[config.mk]
export PLATFORM = ihp-sg13g2
export DESIGN_NAME = text_write_arbiter
export DESIGN_NICKNAME = d
export VERILOG_FILES = /design/src/rtl/text_pkg.sv /design/src/rtl/text_write_arbiter_rr.sv /design/src/rtl/text_write_arbiter.sv
export SDC_FILE = /design/constraint.sdc
export NUM_CORES = 1
export LEC_CHECK = 0
export BUFFER_PORTS_ARGS = -buffer_cell sg13g2_buf_2
export CORE_MARGIN = 25
export CORE_UTILIZATION = 45
export CTS_CLUSTER_SIZE = 7
export DETAILED_ROUTE_END_ITERATION = 8
export PLACE_DENSITY = 0.79
export SLEW_MARGIN = 0
export SYNTH_ARGS = -nofsm -noshare
export SYNTH_HDL_FRONTEND = slang
export SYNTH_SLANG_ARGS = --single-unit
[constraint.sdc]
create_clock -name clk50 -period 1.7 [get_ports clk50]
set_clock_uncertainty 0.1 [all_clocks]
set_input_delay 0.085 -clock clk50 [delete_from_list [all_inputs] [get_ports clk50]]
set_output_delay 0.085 -clock clk50 [all_outputs]
set_load 0.05 [all_outputs]
[src/rtl/text_pkg.sv]
// Shared constants, cell layout and FSM encoding for the text-plane write path.
package text_pkg;

  localparam int COLS   = 120;
  localparam int ROWS   = 61;
  localparam int CELLS  = COLS * ROWS;
  localparam int ADDR_W = 13;
  localparam int DATA_W = 18;

  localparam int CHAR_LSB = 0;
  localparam int CHAR_MSB = 7;
  localparam int FG_LSB   = 8;
  localparam int FG_MSB   = 11;
  localparam int BG_LSB   = 12;
  localparam int BG_MSB   = 15;
  localparam int BL_LSB   = 16;
  localparam int BL_MSB   = 17;

  localparam logic [ADDR_W-1:0] CELLS_A   = ADDR_W'(CELLS);
  localparam logic [ADDR_W-1:0] LAST_ADDR = ADDR_W'(CELLS - 1);

  typedef enum logic [2:0] {
    ST_IDLE    = 3'd0,
    ST_SETUP   = 3'd1,
    ST_STROBE  = 3'd2,
    ST_CSETUP  = 3'd3,
    ST_CSTROBE = 3'd4
  } arb_state_e;

  function automatic logic [DATA_W-1:0] cell_word(input logic [1:0] bl,
                                                  input logic [3:0] bg,
                                                  input logic [3:0] fg,
                                                  input logic [7:0] ch);
    logic [DATA_W-1:0] w;
    w = '0;
    w[CHAR_MSB:CHAR_LSB] = ch;
    w[FG_MSB:FG_LSB]     = fg;
    w[BG_MSB:BG_LSB]     = bg;
    w[BL_MSB:BL_LSB]     = bl;
    return w;
  endfunction

endpackage

[src/rtl/text_write_arbiter_rr.sv]
// Combinational round-robin pick: first valid index strictly after the pointer, cyclically.
module rr_arbiter #(
  parameter int N  = 4,
  parameter int IW = $clog2(N)
) (
  input  logic [N-1:0]  valid_i,
  input  logic [IW-1:0] ptr_i,
  output logic [N-1:0]  grant_o,
  output logic [IW-1:0] idx_o,
  output logic          any_o
);

  logic [IW-1:0] cand;

  always_comb begin
    any_o   = 1'b0;
    idx_o   = '0;
    grant_o = '0;
    cand    = '0;
    for (int k = 1; k <= N; k++) begin
      cand = IW'((int'(ptr_i) + k) % N);
      if (!any_o && valid_i[cand]) begin
        any_o         = 1'b1;
        idx_o         = cand;
        grant_o[cand] = 1'b1;
      end
    end
  end

endmodule

[src/rtl/text_write_arbiter.sv]
// Round-robin sharing of the TextGraphic write port with a built-in screen-clear sequencer.
module text_write_arbiter
  import text_pkg::*;
#(
  parameter int NREQ = 4
) (
  input  logic                     clk50,
  input  logic                     Reset,
  input  logic [NREQ-1:0]          ReqValid,
  output logic [NREQ-1:0]          ReqReady,
  input  logic [NREQ*ADDR_W-1:0]   ReqAddr,
  input  logic [NREQ*DATA_W-1:0]   ReqData,
  input  logic                     ClearStart,
  input  logic [DATA_W-1:0]        ClearData,
  output logic                     ClearBusy,
  output logic                     ClearDone,
  output logic                     AddrErr,
  output logic [ADDR_W-1:0]        WAddr,
  output logic [DATA_W-1:0]        WData,
  output logic                     Write
);

  localparam int IW = $clog2(NREQ);

  arb_state_e          state_q;
  logic [ADDR_W-1:0]   waddr_q;
  logic [DATA_W-1:0]   wdata_q;
  logic                write_q;
  logic                busy_q;
  logic                pend_q;
  logic                done_q;
  logic                err_q;
  logic [IW-1:0]       ptr_q;

  logic [NREQ-1:0]     gnt_oh;
  logic [IW-1:0]       gnt_idx;
  logic                gnt_any;
  logic [ADDR_W-1:0]   sel_addr;
  logic [DATA_W-1:0]   sel_data;
  logic                clr_req;
  logic                clr_go;
  logic                grant_ok;
  logic                addr_bad;

  rr_arbiter #(.N(NREQ), .IW(IW)) u_rr (
    .valid_i (ReqValid),
    .ptr_i   (ptr_q),
    .grant_o (gnt_oh),
    .idx_o   (gnt_idx),
    .any_o   (gnt_any)
  );

  always_comb begin
    sel_addr = '0;
    sel_data = '0;
    for (int i = 0; i < NREQ; i++) begin
      if (gnt_idx == IW'(i)) begin
        sel_addr = ReqAddr[i*ADDR_W +: ADDR_W];
        sel_data = ReqData[i*DATA_W +: DATA_W];
      end
    end
  end

  // A clear request arriving in IDLE pre-empts any same-cycle grant.
  assign clr_req  = ClearStart && !busy_q;
  assign clr_go   = (state_q == ST_IDLE) && (pend_q || clr_req);
  assign grant_ok = (state_q == ST_IDLE) && !clr_go && gnt_any;
  assign addr_bad = (sel_addr >= CELLS_A);
  assign ReqReady = (grant_ok && !Reset) ? gnt_oh : '0;

  always_ff @(posedge clk50 or posedge Reset) begin
    if (Reset) begin
      state_q <= ST_IDLE;
      waddr_q <= '0;
      wdata_q <= '0;
      write_q <= 1'b0;
      busy_q  <= 1'b0;
      pend_q  <= 1'b0;
      done_q  <= 1'b0;
      err_q   <= 1'b0;
      ptr_q   <= IW'(NREQ - 1);
    end else begin
      done_q <= 1'b0;
      if (clr_req) busy_q <= 1'b1;
      if (clr_req && !clr_go) pend_q <= 1'b1;
      case (state_q)
        ST_IDLE: begin
          if (clr_go) begin
            pend_q  <= 1'b0;
            waddr_q <= '0;
            wdata_q <= ClearData;
            state_q <= ST_CSETUP;
          end else if (grant_ok) begin
            ptr_q <= gnt_idx;
            if (addr_bad) begin
              err_q <= 1'b1;
            end else begin
              waddr_q <= sel_addr;
              wdata_q <= sel_data;
              state_q <= ST_SETUP;
            end
          end
        end
        ST_SETUP: begin
          write_q <= 1'b1;
          state_q <= ST_STROBE;
        end
        ST_STROBE: begin
          write_q <= 1'b0;
          state_q <= ST_IDLE;
        end
        ST_CSETUP: begin
          write_q <= 1'b1;
          state_q <= ST_CSTROBE;
        end
        ST_CSTROBE: begin
          write_q <= 1'b0;
          if (waddr_q == LAST_ADDR) begin
            busy_q  <= 1'b0;
            done_q  <= 1'b1;
            state_q <= ST_IDLE;
          end else begin
            waddr_q <= waddr_q + ADDR_W'(1);
            state_q <= ST_CSETUP;
          end
        end
        default: state_q <= ST_IDLE;
      endcase
    end
  end

  assign WAddr     = waddr_q;
  assign WData     = wdata_q;
  assign Write     = write_q;
  assign ClearBusy = busy_q;
  assign ClearDone = done_q;
  assign AddrErr   = err_q;

endmodule

==> metrics.md, run 1 <==
| Metric | Value |
|---|---|
| Status | `finished with violations` |
| Failing checks | `negative setup slack` |
| Worst setup margin | `-0.198 ns` |
| Most common cell after layout, fill and taps aside | `buf_2` |
| Yosys warnings | `1` |
| Later-pin clock latency in the skew report | `0.23 ns` |
| DRT antenna net count | `0` |
| Metal3 WL | `about 9.5 mm` |
| Largest net degree at the start of global routing | `9` |
| Synthesized area | `between 6000 and 7000 sq um` |
| Pins over their fanout limit | `0` |
| Internal power | `between 4000 and 5000 uW` |
| # IOs | `approximately 190` |
| Crit path capture type | `flip-flop` |
| Critical Path RT | `between 1.5 and 2 ns` |
| PwrDens | `742 nW/um^2` |
| Final Util | `about two thirds` |
| WS Path Type | `flip-flop to flip-flop` |
| First-pass GRT wire length | `32.0 mm` |
| Switching share of power | `~40%` |
| Minimum clock period | `~1.9 ns` |
| Commonest cells after routing, fill and taps aside | `210 x buf_2, 74 x buf_1, 68 x nand3_1, 59 x nand2_1, 40 x dfrbpq_1` |
| Ant diodes | `0` |
| Vias in the first global route | `4219` |
| CP arrival | `1.90 ns` |
| Die Area | `~28000 sq um` |
| Cell Rows | `30` |
| DRT Metal2 WL | `approximately 11 mm` |
| Synth-to-layout area growth | `45.0%` |
| Yosys reg bits | `about 40` |
| Wire per inst | `around 32 um` |
| RSZ-0062 raised after global routing | `true` |
| DP Wirelength | `18.0 mm` |
| Seq/Total Area, Yosys | `31.8%` |
| Comb pwr share | `between 60% and 70%` |
| Die H | `around 170 um` |
| Core Region | `13300 sq um` |
| Slew Viols, Final | `0` |
| Initial DRC count | `roughly 350` |
| Post-synth top area cell | `dfrbpq_1` |
| Syn Area/Cell | `around 16 sq um` |
| Pre-CTS WS | `-0.206 ns` |
| Slew HR | `roughly 90%` |
| Fmax | `between 0.5 and 0.6 GHz` |
| Die Wd | `168 um` |
| Total CTS buffers | `9` |
| H-tree levels | `3` |
| Final period utilization | `112%` |
| Initial core utilization | `between 40% and 50%` |
| DR pass1 iterations | `4` |
| Synth Net Count | `540` |
| Post-route cell area | `a little over 9000 sq um` |
| Clock-pin slew on the worst setup and hold paths | `around 0.05 ns` |
| Tapcells | `0` |
| Placed cell area | `about 8400 sq um` |
| Metal4 routed WL | `slightly above 1 mm` |
| Layout cell share with drive strength beyond 1 | `36.7%` |
| Switch Pwr | `approximately 2700 uW` |
| CP startpoint kind | `flip-flop` |
| Clock power share | `between 6 and 7%` |
| Leakage | `between 0.3 and 0.4 uW` |
| Synth top area share | `a little under a third` |
| Routability-driven placement congestion ratio | `roughly 0.63` |
| Worst Tran Pin Value | `~0.26 ns` |
| I/O Buffers | `~190` |
| Antenna violations before repair | `0` |
| Gr usage total | `10.1%` |
| Root Driver | `buf_4` |
| Max Fanout on Critical Path | `5` |
| Top post-synthesis cells by area | `dfrbpq_1 32%, mux4_1 17%, nand3_1 9.8%` |
| Post-synth cell types | `34` |
| Max VDD drop | `16.7 mV` |
| Bufs on Longest Clock Path | `2` |
| Total chip power | `roughly 6800 uW` |
| Cell count after synthesis | `a little under 400` |
| Hold slack | `roughly 0.14 ns` |
| Hold Path Class | `input pin to async pin` |
| DR vias/cell | `a little over 6` |
| Final setup vio count | `33` |
| Final hold violations | `0` |
| Vias after detailed routing | `about 4300` |
| CTS Sinks | `~40` |
| Nets | `836` |
| Total gr overflow | `0` |
| Sequential power share | `32.2%` |
| Drt total wl | `about 22 mm` |
| CTS tree | `built` |
| Drt drc | `0` |
| Max cap viols | `0` |
## power by group through the flow
stage | sequential [uW] | combinational (uW) | clock (uW)
2_1_floorplan | 2700 | 2320 | 0
5_1_grt | 2230 | 4430 | 504
6_report | 2190 | 4150 | 460
3_5_place_dp | 2190 | 3850 | 0
4_1_cts | 2180 | 4050 | 464
3_3_place_gp | 2190 | 3760 | 0
## final timing paths
path / slack [ns] / from / end / depth (start not counted)
setup / recovery: -0.20 / ptr_q[1]$_DFFE_PP1P_ / WData[4]$_DFFE_PP0P_ / 12
setup reg to reg: -0.20 / ptr_q[1]$_DFFE_PP1P_ / WData[4]$_DFFE_PP0P_ / 12
max in group asynchronous: 0.96 / Reset / WAddr[3]$_DFFE_PP0P_ / 4
min in group clk50: 0.18 / ReqAddr[39] / WAddr[0]$_DFFE_PP0P_ / 4
hold / removal: 0.14 / Reset / WData[4]$_DFFE_PP0P_ / 2
hold reg to reg: 0.19 / AddrErr$_DFFE_PP0P_ / AddrErr$_DFFE_PP0P_ / 1
## flip-flops by register name, summed over array words and instances, names as in the netlist
register / count
Write: 1
AddrErr: 1
state_q: 3
ClearDone: 1
ptr_q: 2
ClearBusy: 1
WData: 18
WAddr: 13
pend_q: 1
## layer usage
| layer | up-vias | share of wire, % | GRT usage, % |
|---|---|---|---|
| Metal2 | 1969 | 52 | 26.2 |
| Metal5 | - | 0.13 | 0 |
| Metal1 | 2088 | - | - |
| Metal4 | 4 | 4.7 | 0.253 |
| Metal3 | 201 | 43 | 15.3 |
## critical path, stage by stage (launching register included)
cell	delay [ns]
dfrbpq_2	0.22
nand2_1	0.08
a21o_1	0.14
a221oi_1	0.13
buf_2	0.15
mux4_1	0.25
a221oi_1	0.17
buf_1	0.11
o21ai_1	0.09
buf_4	0.11
buf_1	0.08
nand3_1	0.05
nand3_1	0.10
## cells in the mapped netlist
cell type	n
inv_1	9
nor2b_1	5
nor2b_2	1
a21o_1	32
nand2_2	1
xnor2_1	2
nand3b_1	3
buf_1	16
xor2_1	1
mux2_1	5
mux4_1	29
o21ai_1	14
and2_1	5
nand2_1	59
nor2_2	1
a221oi_1	4
a22oi_1	8
and4_1	3
dfrbpq_1	41
buf_16	1
and3_1	2
or2_1	3
nand2b_1	11
a21oi_2	2
nor2_1	17
nor3_1	4
buf_8	10
a21oi_1	10
or3_1	1
nand3_1	68
nor4_1	2
nand4_1	7
buf_4	4
buf_2	10
## through the flow
| stage | TNS [ns] | cells |
|---|---|---|
| after floorplan | -2.74 | 391 |
| after global placement | -3.97 | 644 |
| after detailed placement | -5.67 | 644 |
| after CTS | -4.42 | 690 |
| after global routing | -8.84 | 692 |
| final | -5.45 | 692 |
## what timing repair did
action / 4_1_cts / 5_1_grt
pin swaps: 22 / 12
gates resized for setup: 23 / 10
hold buffers: 19 / 0
setup endpoints to repair: 35 / 37
hold endpoints to repair: 20 / 0
setup buffers: 11 / 2
## cells by family after synthesis
| group | after synthesis | share of synthesized area, % |
|---|---|---|
| AOI/OAI and AO/OA | 70 | 12.6 |
| muxes | 34 | 18.9 |
| xor gates and xnor gates | 3 | 0.689 |
| buffers and inverters | 50 | 9.42 |
| DFF | 41 | 31.8 |
| and+or+nand+nor | 193 | 26.5 |
## area by class of cell
cell class | count | area [sq um]
Multi-Input combinational cell | 300 | 3750
Fill cell | 680 | 4180
Sequential cell | 41 | 2010
Clock inverter | 7 | 38.1
Timing Repair Buffer | 326 | 3180
Inverter | 9 | 49.0
Clock buffer | 9 | 131
Power figures use the tool's default switching activity.
==> run 2, diff against run 1 <==
--- a/config.mk
+++ b/config.mk
@@ -6,12 +6,13 @@
 export NUM_CORES = 1
 export LEC_CHECK = 0
 export BUFFER_PORTS_ARGS = -buffer_cell sg13g2_buf_2
+export CAP_MARGIN = 15
 export CORE_MARGIN = 25
-export CORE_UTILIZATION = 45
-export CTS_CLUSTER_SIZE = 7
+export CORE_UTILIZATION = 43
 export DETAILED_ROUTE_END_ITERATION = 8
-export PLACE_DENSITY = 0.79
+export PLACE_DENSITY = 0.78
 export SLEW_MARGIN = 0
 export SYNTH_ARGS = -nofsm -noshare
 export SYNTH_HDL_FRONTEND = slang
+export SYNTH_HIERARCHICAL = 1
 export SYNTH_SLANG_ARGS = --single-unit
==> run 2 against run 1 <==
Compared with the run above: the run still ends with negative setup slack unresolved; cell count is 21% lower; sequential cell count stayed put; sequential power hardly changed; core utilization is 6.8 points lower; via count is 23% lower; non-clock buffer count is 66 lower; combinational power is 8.7% lower; fmax is 1.3% lower; highest routed layer is now Metal4.
==> metrics.md, run 2 <==
| Metric | Value |
|---|---|
| Synthesized area | `roughly 5700 sq um` |
| Root Driver | `buf_4` |
| CTS Sinks | `41` |
| Top Usage Layer GRT | `Metal2` |
| Synth Net Count | `~440` |
| Final Util | `about 62%` |
| I/O Buffers | `between 150 and 200` |
| Post-synth cell types | `29` |
| Pins over their fanout limit | `0` |
| Post-synth top flop | `dfrbpq_1` |
| DR vias/cell | `approximately 6` |
| Final period utilization | `113%` |
| Max reg flops | `18` |
| Post-synth top area cell | `dfrbpq_1` |
| Yosys reg bits | `just over 40` |
| DR pass1 iterations | `4` |
| Worst Tran Pin Value | `about 0.24 ns` |
| Global Route Metal3 Usage | `12.0%` |
| Worst setup margin | `-0.222 ns` |
| GR Util Metal2 | `between 20 and 25%` |
| DP Wirelength | `approximately 15 mm` |
| Most common cell after layout, fill and taps aside | `buf_2` |
| Yosys warnings | `4` |
| Final setup vio count | `32` |
| CP peak stage delay | `between 0.2 and 0.25 ns` |
| Vias after detailed routing | `around 3300` |
| Bufs on Longest Clock Path | `2` |
| Syn Area/Cell | `roughly 19 sq um` |
| CTS tree | `built` |
| Metal4 Use GR | `less than 1%` |
| First-pass GRT wire length | `between 20 and 25 mm` |
| Total gr overflow | `0` |
| Post-route cell area | `approximately 8000 sq um` |
| Antenna violations before repair | `0` |
| Largest net degree at the start of global routing | `9` |
| Tapcells | `0` |
| Leakage | `between 0.3 and 0.4 uW` |
| Gr usage total | `approximately 8.4%` |
| Cell Rows | `30` |
| PwrDens | `roughly 800 nW/um^2` |
| H-tree levels | `3` |
| Drt drc | `0` |
| Fmax | `about 0.52 GHz` |
| Die Area | `about 27000 sq um` |
| WS Path Type | `flip-flop to flip-flop` |
| Status | `finished with violations` |
| Drt total wl | `between 15 and 20 mm` |
| Most common cell in the synthesized netlist | `dfrbpq_1` |
| DRT antenna net count | `0` |
| Die H | `165 um` |
| Critical Path, Cell by Cell | `inv_4 -> buf_8 -> nand2_2 -> a21oi_2 -> o21ai_1 -> buf_8 -> buf_16 -> mux4_1 -> nor2_2 -> nand3_1 -> a21o_2 -> buf_2 -> a22oi_1 -> a22oi_1` |
| Setup TNS | `-6.00 ns` |
| Core Region | `between 10000 and 15000 sq um` |
| Slew Viols, Final | `0` |
| Critical Path RT | `between 1.5 and 2 ns` |
| Max VDD drop | `about 7.2 mV` |
| Initial core utilization | `about 44%` |
| CP arrival | `1.92 ns` |
| RSZ-0062 raised after global routing | `true` |
| Clock power share | `around 7%` |
| Wire per inst | `32.0 um` |
| Commonest cells after routing, fill and taps aside | `193 x buf_2, 54 x buf_1, 40 x dfrbpq_1, 37 x mux2_1, 31 x mux4_1` |
| Internal power | `4070 uW` |
| Die Wd | `165 um` |
| Layout cell share with drive strength beyond 1 | `a little over two fifths` |
| Nets | `694` |
| Max cap viols | `0` |
| Initial DRC count | `202` |
| Later-pin clock latency in the skew report | `0.23 ns` |
| Crit path capture type | `flip-flop` |
| Failing checks | `negative setup slack` |
| Top cells by count, synth | `41 x dfrbpq_1, 37 x mux2_1, 31 x mux4_1` |
| Minimum clock period | `approximately 1.9 ns` |
| Switch Pwr | `~2300 uW` |
| Worst Hold Depth | `3` |
| Seq/Total Area, Yosys | `about 35%` |
| Synth top area share | `a little over a third` |
| Ant diodes | `0` |
| Final hold violations | `0` |
| Switching share of power | `a little over a third` |
| Comb pwr share | `59.2%` |
| Max Fanout on Critical Path | `7` |
| Sequential power share | `33.8%` |
| Synth-to-layout area growth | `41.2%` |
| Cell count after synthesis | `between 200 and 300` |
| Hold Path Class | `input pin to flip-flop` |
| Top post-synthesis cells by area | `dfrbpq_1 35%, mux4_1 21%, mux2_1 12%` |
| Vias in the first global route | `about 3400` |
| Placed cell area | `~7700 sq um` |
| Slew HR | `between 90% and 100%` |
| Total CTS buffers | `9` |
| Total chip power | `6400 uW` |
| # IOs | `188` |
| CP startpoint kind | `flip-flop` |
| Worst Reg-to-Reg Cells | `14` |
| Clock-pin slew on the worst setup and hold paths | `approximately 0.050 ns` |
| Critical-path top delay cell | `mux4_1` |
| Routability-driven placement congestion ratio | `approximately 0.57` |
| Hold slack | `about 0.04 ns` |
run 2: cell count changes in the layout (fill, tap and decap cells not counted), moves of 17 or more:
cell and change:
mux2_1 +32, nand3_1 -62, nand2_1 -38, dlygate4sd3_1 -18, buf_1 -20, buf_2 -17
a21o_1 -24
run 2: kinds of logic after synthesis:
| logic type | Yosys count | synth area share, % |
|---|---|---|
| multiplexers | 69 | 33.0 |
| AND/OR/NAND/NOR | 79 | 11.5 |
| AO/OA/AOI/OAI | 71 | 13.0 |
| buffers and inverters | 34 | 7.10 |
| flip-flops | 41 | 35.4 |
run 2: worst paths after layout:
check,start,to,slack (ns)
max,ptr_q[1]$_DFFE_PP1P_,WAddr[8]$_DFFE_PP0P_,-0.22
min,ClearData[7],WData[7]$_DFFE_PP0P_,0.04
max reg2reg,ptr_q[1]$_DFFE_PP1P_,WAddr[8]$_DFFE_PP0P_,-0.22
min reg2reg,AddrErr$_DFFE_PP0P_,AddrErr$_DFFE_PP0P_,0.18
max in group asynchronous,Reset,WAddr[12]$_DFFE_PP0P_,0.95
min in group asynchronous,Reset,state_q[0]$_DFFE_PP0P_,0.11
run 2: per-layer routing:
layer	routed length [um]	vias to the layer above
Metal2	10100	1484
Metal5	0	-
Metal3	6760	116
Metal4	690	0
Metal1	-	1680
run 2: area by class of cell:
class / count / area [sq um]
Sequential cell: 41 / 2010
Clock inverter: 7 / 38.1
Fill cell: 653 / 4940
Multi-Input combinational cell: 219 / 3300
Timing Repair Buffer: 260 / 2450
Clock buffer: 9 / 131
Inverter: 14 / 83.5
run 2: per-stage QoR:
step	instances	worst slack, ns
after global placement	526	-0.158
after global routing	550	-0.333
after floorplan	294	-0.186
after detailed placement	526	-0.219
final	550	-0.222
after CTS	547	-0.219
run 2: what timing repair did:
action,CTS,global route
hold buffers,1,0
pin swaps,8,4
setup endpoints to repair,32,37
setup buffers,4,4
resized for setup,7,8
hold endpoints to repair,1,0
run 2: worst max-delay path: cells and delay by family (launching register included):
kind	cells	cell delay (ns)
compound gates	5	0.58
buf+inv	5	0.44
simple gates	3	0.23
mux	1	0.23
flops	1	0.20
run 2: power by group through the flow:
stage	clock network (uW)	registers [uW]	logic (uW)
2_1_floorplan	0	2720	2240
3_3_place_gp	0	2160	3580
3_5_place_dp	0	2170	3650
4_1_cts	457	2160	3730
5_1_grt	501	2210	4030
6_report	445	2160	3790
==> run 3, diff against run 2 <==
==> constraint.sdc (replaced) <==
create_clock -name clk50 -period 1.7 [get_ports clk50]
set_clock_uncertainty 0.1 [all_clocks]
set_input_delay 0.085 -clock clk50 [delete_from_list [all_inputs] [get_ports clk50]]
set_output_delay 0.085 -clock clk50 [all_outputs]
set_load 0.01 [all_outputs]
==> run 3 against run 2 <==
Compared with the run above: the run still ends with negative setup slack unresolved; worst hold slack better by 0.0016 ns; critical path depth down 1; sequential power about the same; wire length up 0.13%; total power down 9.1%; highest routed layer unchanged.
==> metrics.md, run 3 (synthesis gave the netlist of run 2 again) <==
| Metric | Value |
|---|---|
| CP peak stage delay | `between 0.2 and 0.25 ns` |
| Critical path depth | `13` |
| Root Driver | `buf_4` |
| Max cap viols | `0` |
| DR pass1 iterations | `4` |
| Max Fanout on Critical Path | `7` |
| Initial core utilization | `about 44%` |
| DRT antenna net count | `0` |
| Critical-path top delay cell | `mux4_1` |
| Top cell by count, worst path | `a22oi_1` |
| Slew HR | `roughly nine tenths` |
| Antenna violations before repair | `0` |
| Layout cell share with drive strength beyond 1 | `between 40% and 50%` |
| First-pass GRT wire length | `24.3 mm` |
| Drt total wl | `~18 mm` |
| Hold Path Class | `input pin to flip-flop` |
| RSZ-0062 raised after global routing | `true` |
| Metal3 WL | `6.76 mm` |
| Drt drc | `0` |
| Worst r2r src | `ptr_q[1]$_DFFE_PP1P_` |
| Bufs on Longest Clock Path | `2` |
| CP arrival | `about 1.9 ns` |
| Ant diodes | `0` |
| PwrDens | `~730 nW/um^2` |
| Fmax | `between 0.5 and 0.6 GHz` |
| Pins over their fanout limit | `0` |
| CP delay by family, top | `compound AO/OA/AOI/OAI gates` |
| Tapcells | `0` |
| Max VDD drop | `between 10 and 15 mV` |
| Placed cell area | `7710 sq um` |
| Final Util | `~62%` |
| Commonest cells after routing, fill and taps aside | `195 x buf_2, 55 x buf_1, 40 x dfrbpq_1, 37 x mux2_1, 31 x mux4_1` |
| Wire per inst | `around 32 um` |
| Total gr overflow | `0` |
| Later-pin clock latency in the skew report | `0.23 ns` |
| Vias in the first global route | `around 3300` |
| Worst Hold Depth | `3` |
| Synth-to-layout area growth | `41.4%` |
| Core Region | `~13000 sq um` |
| CTS Sinks | `41` |
| Worst Reg-to-Reg Cells | `13` |
| Die Wd | `165 um` |
| Minimum clock period | `1.87 ns` |
| Worst setup margin | `-0.167 ns` |
| Final-layout fill cell count | `about 720` |
| Routability-driven placement congestion ratio | `roughly 0.59` |
| DP Wirelength | `between 15 and 20 mm` |
| Largest net degree at the start of global routing | `9` |
| Worst flop-to-flop path endpoint | `WAddr[8]$_DFFE_PP0P_` |
| Critical Path, Cell by Cell | `inv_4 -> mux2_2 -> a22oi_1 -> o21ai_1 -> buf_8 -> buf_16 -> mux4_1 -> nor2_2 -> nand3_1 -> a21o_2 -> buf_2 -> a22oi_1 -> a22oi_1` |
| Slew Viols, Final | `0` |
| Total chip power | `between 5000 and 6000 uW` |
| Min-delay src | `ClearData[10]` |
| Worst Tran Pin Value | `0.298 ns` |
| Post-route cell area | `~8000 sq um` |
| Total CTS buffers | `9` |
| DRT Metal2 WL | `10.5 mm` |
| Initial DRC count | `between 200 and 300` |
| CP bufs+invs | `4` |
| H-tree levels | `3` |
| Cell Rows | `30` |
| Hold slack | `~0.041 ns` |
| Final setup vio count | `32` |
| Critical Path RT | `roughly 1.7 ns` |
| Worst hold endpoint | `WData[10]$_DFFE_PP0P_` |
| Final period utilization | `110%` |
| Nets | `696` |
| CP startpoint kind | `flip-flop` |
| Max reg flops | `18` |
| # IOs | `about 190` |
| Die Area | `about 27000 sq um` |
| Failing checks | `negative setup slack` |
| Leakage | `about 0.36 uW` |
| I/O Buffers | `~190` |
| Vias after detailed routing | `3221` |
| Crit path capture type | `flip-flop` |
| FF-to-FF setup slack | `-0.17 ns` |
| Final hold violations | `0` |
| Status | `finished with violations` |
| DR vias/cell | `about 5.8` |
| Clock-pin slew on the worst setup and hold paths | `~0.050 ns` |
| WS Path Type | `flip-flop to flip-flop` |
| Metal4 routed WL | `around 400 um` |
| Die H | `approximately 160 um` |
| Most common cell after layout, fill and taps aside | `buf_2` |
| CTS tree | `built` |
| Gr usage total | `under 10%` |
run 3: changes by cell type in the layout (fill, tap and decap cells not counted), sizes merged:
cell	delta
buf	+2
run 3: cell type report:
| cell class | count | area, sq um | area share, % |
|---|---|---|---|
| Clock buffer | 9 | 131 | 1.63 |
| Clock inverter | 7 | 38.1 | 0.475 |
| Inverter | 14 | 83.5 | 1.04 |
| Multi-Input combinational cell | 219 | 3310 | 41.2 |
| Sequential cell | 41 | 2010 | 25.1 |
| Timing Repair Buffer | 262 | 2460 | 30.6 |
run 3: metrics by stage:
| stage | std cells | setup slack [ns] | setup TNS (ns) |
|---|---|---|---|
| 2_1_floorplan | 294 | -0.184 | -4.03 |
| 3_3_place_gp | 528 | -0.154 | -4.05 |
| 3_5_place_dp | 528 | -0.195 | -5.32 |
| 4_1_cts | 551 | -0.184 | -5.15 |
| 5_1_grt | 552 | -0.324 | -9.43 |
| 6_report | 552 | -0.167 | -4.63 |
run 3: layer usage:
metal   up-vias  part of all wire [%]  track usage [%]
Metal1     1680                     -                -
Metal2     1463                    59             22.5
Metal3       78                    38             11.5
Metal4        0                   2.2            0.237
Metal5        -                     0                0
run 3: tightest hold or removal path, delay by kind of cell:
family	cells	cell delay [ns]
buf+inv	1	0.05
mux	2	0.18
run 3: power by group:
part | switching, uW | internal, uW
Clock | 238 | 207
Sequential | 225 | 1930
Combinational | 1300 | 1910
run 3: what timing repair did:
action / in CTS / in global routing
hold buffers: 1 / 0
setup buffers: 6 / 3
setup endpoints to repair: 32 / 37
gates resized for setup: 9 / 10
endpoints found under the hold margin: 1 / 0
pin swaps: 7 / 8
run 3: worst max path at each step:
stage | slack (ns) | to | start
2_1_floorplan | -0.18 | WData[0]$_DFFE_PP0P_ | ptr_q[1]$_DFFE_PP1P_
3_3_place_gp | -0.15 | WData[16]$_DFFE_PP0P_ | ptr_q[1]$_DFFE_PP1P_
3_5_place_dp | -0.20 | WData[9]$_DFFE_PP0P_ | ptr_q[1]$_DFFE_PP1P_
4_1_cts | -0.18 | WData[3]$_DFFE_PP0P_ | ptr_q[1]$_DFFE_PP1P_
5_1_grt | -0.32 | WData[14]$_DFFE_PP0P_ | ptr_q[1]$_DFFE_PP1P_
6_report | -0.17 | WAddr[8]$_DFFE_PP0P_ | ptr_q[1]$_DFFE_PP1P_
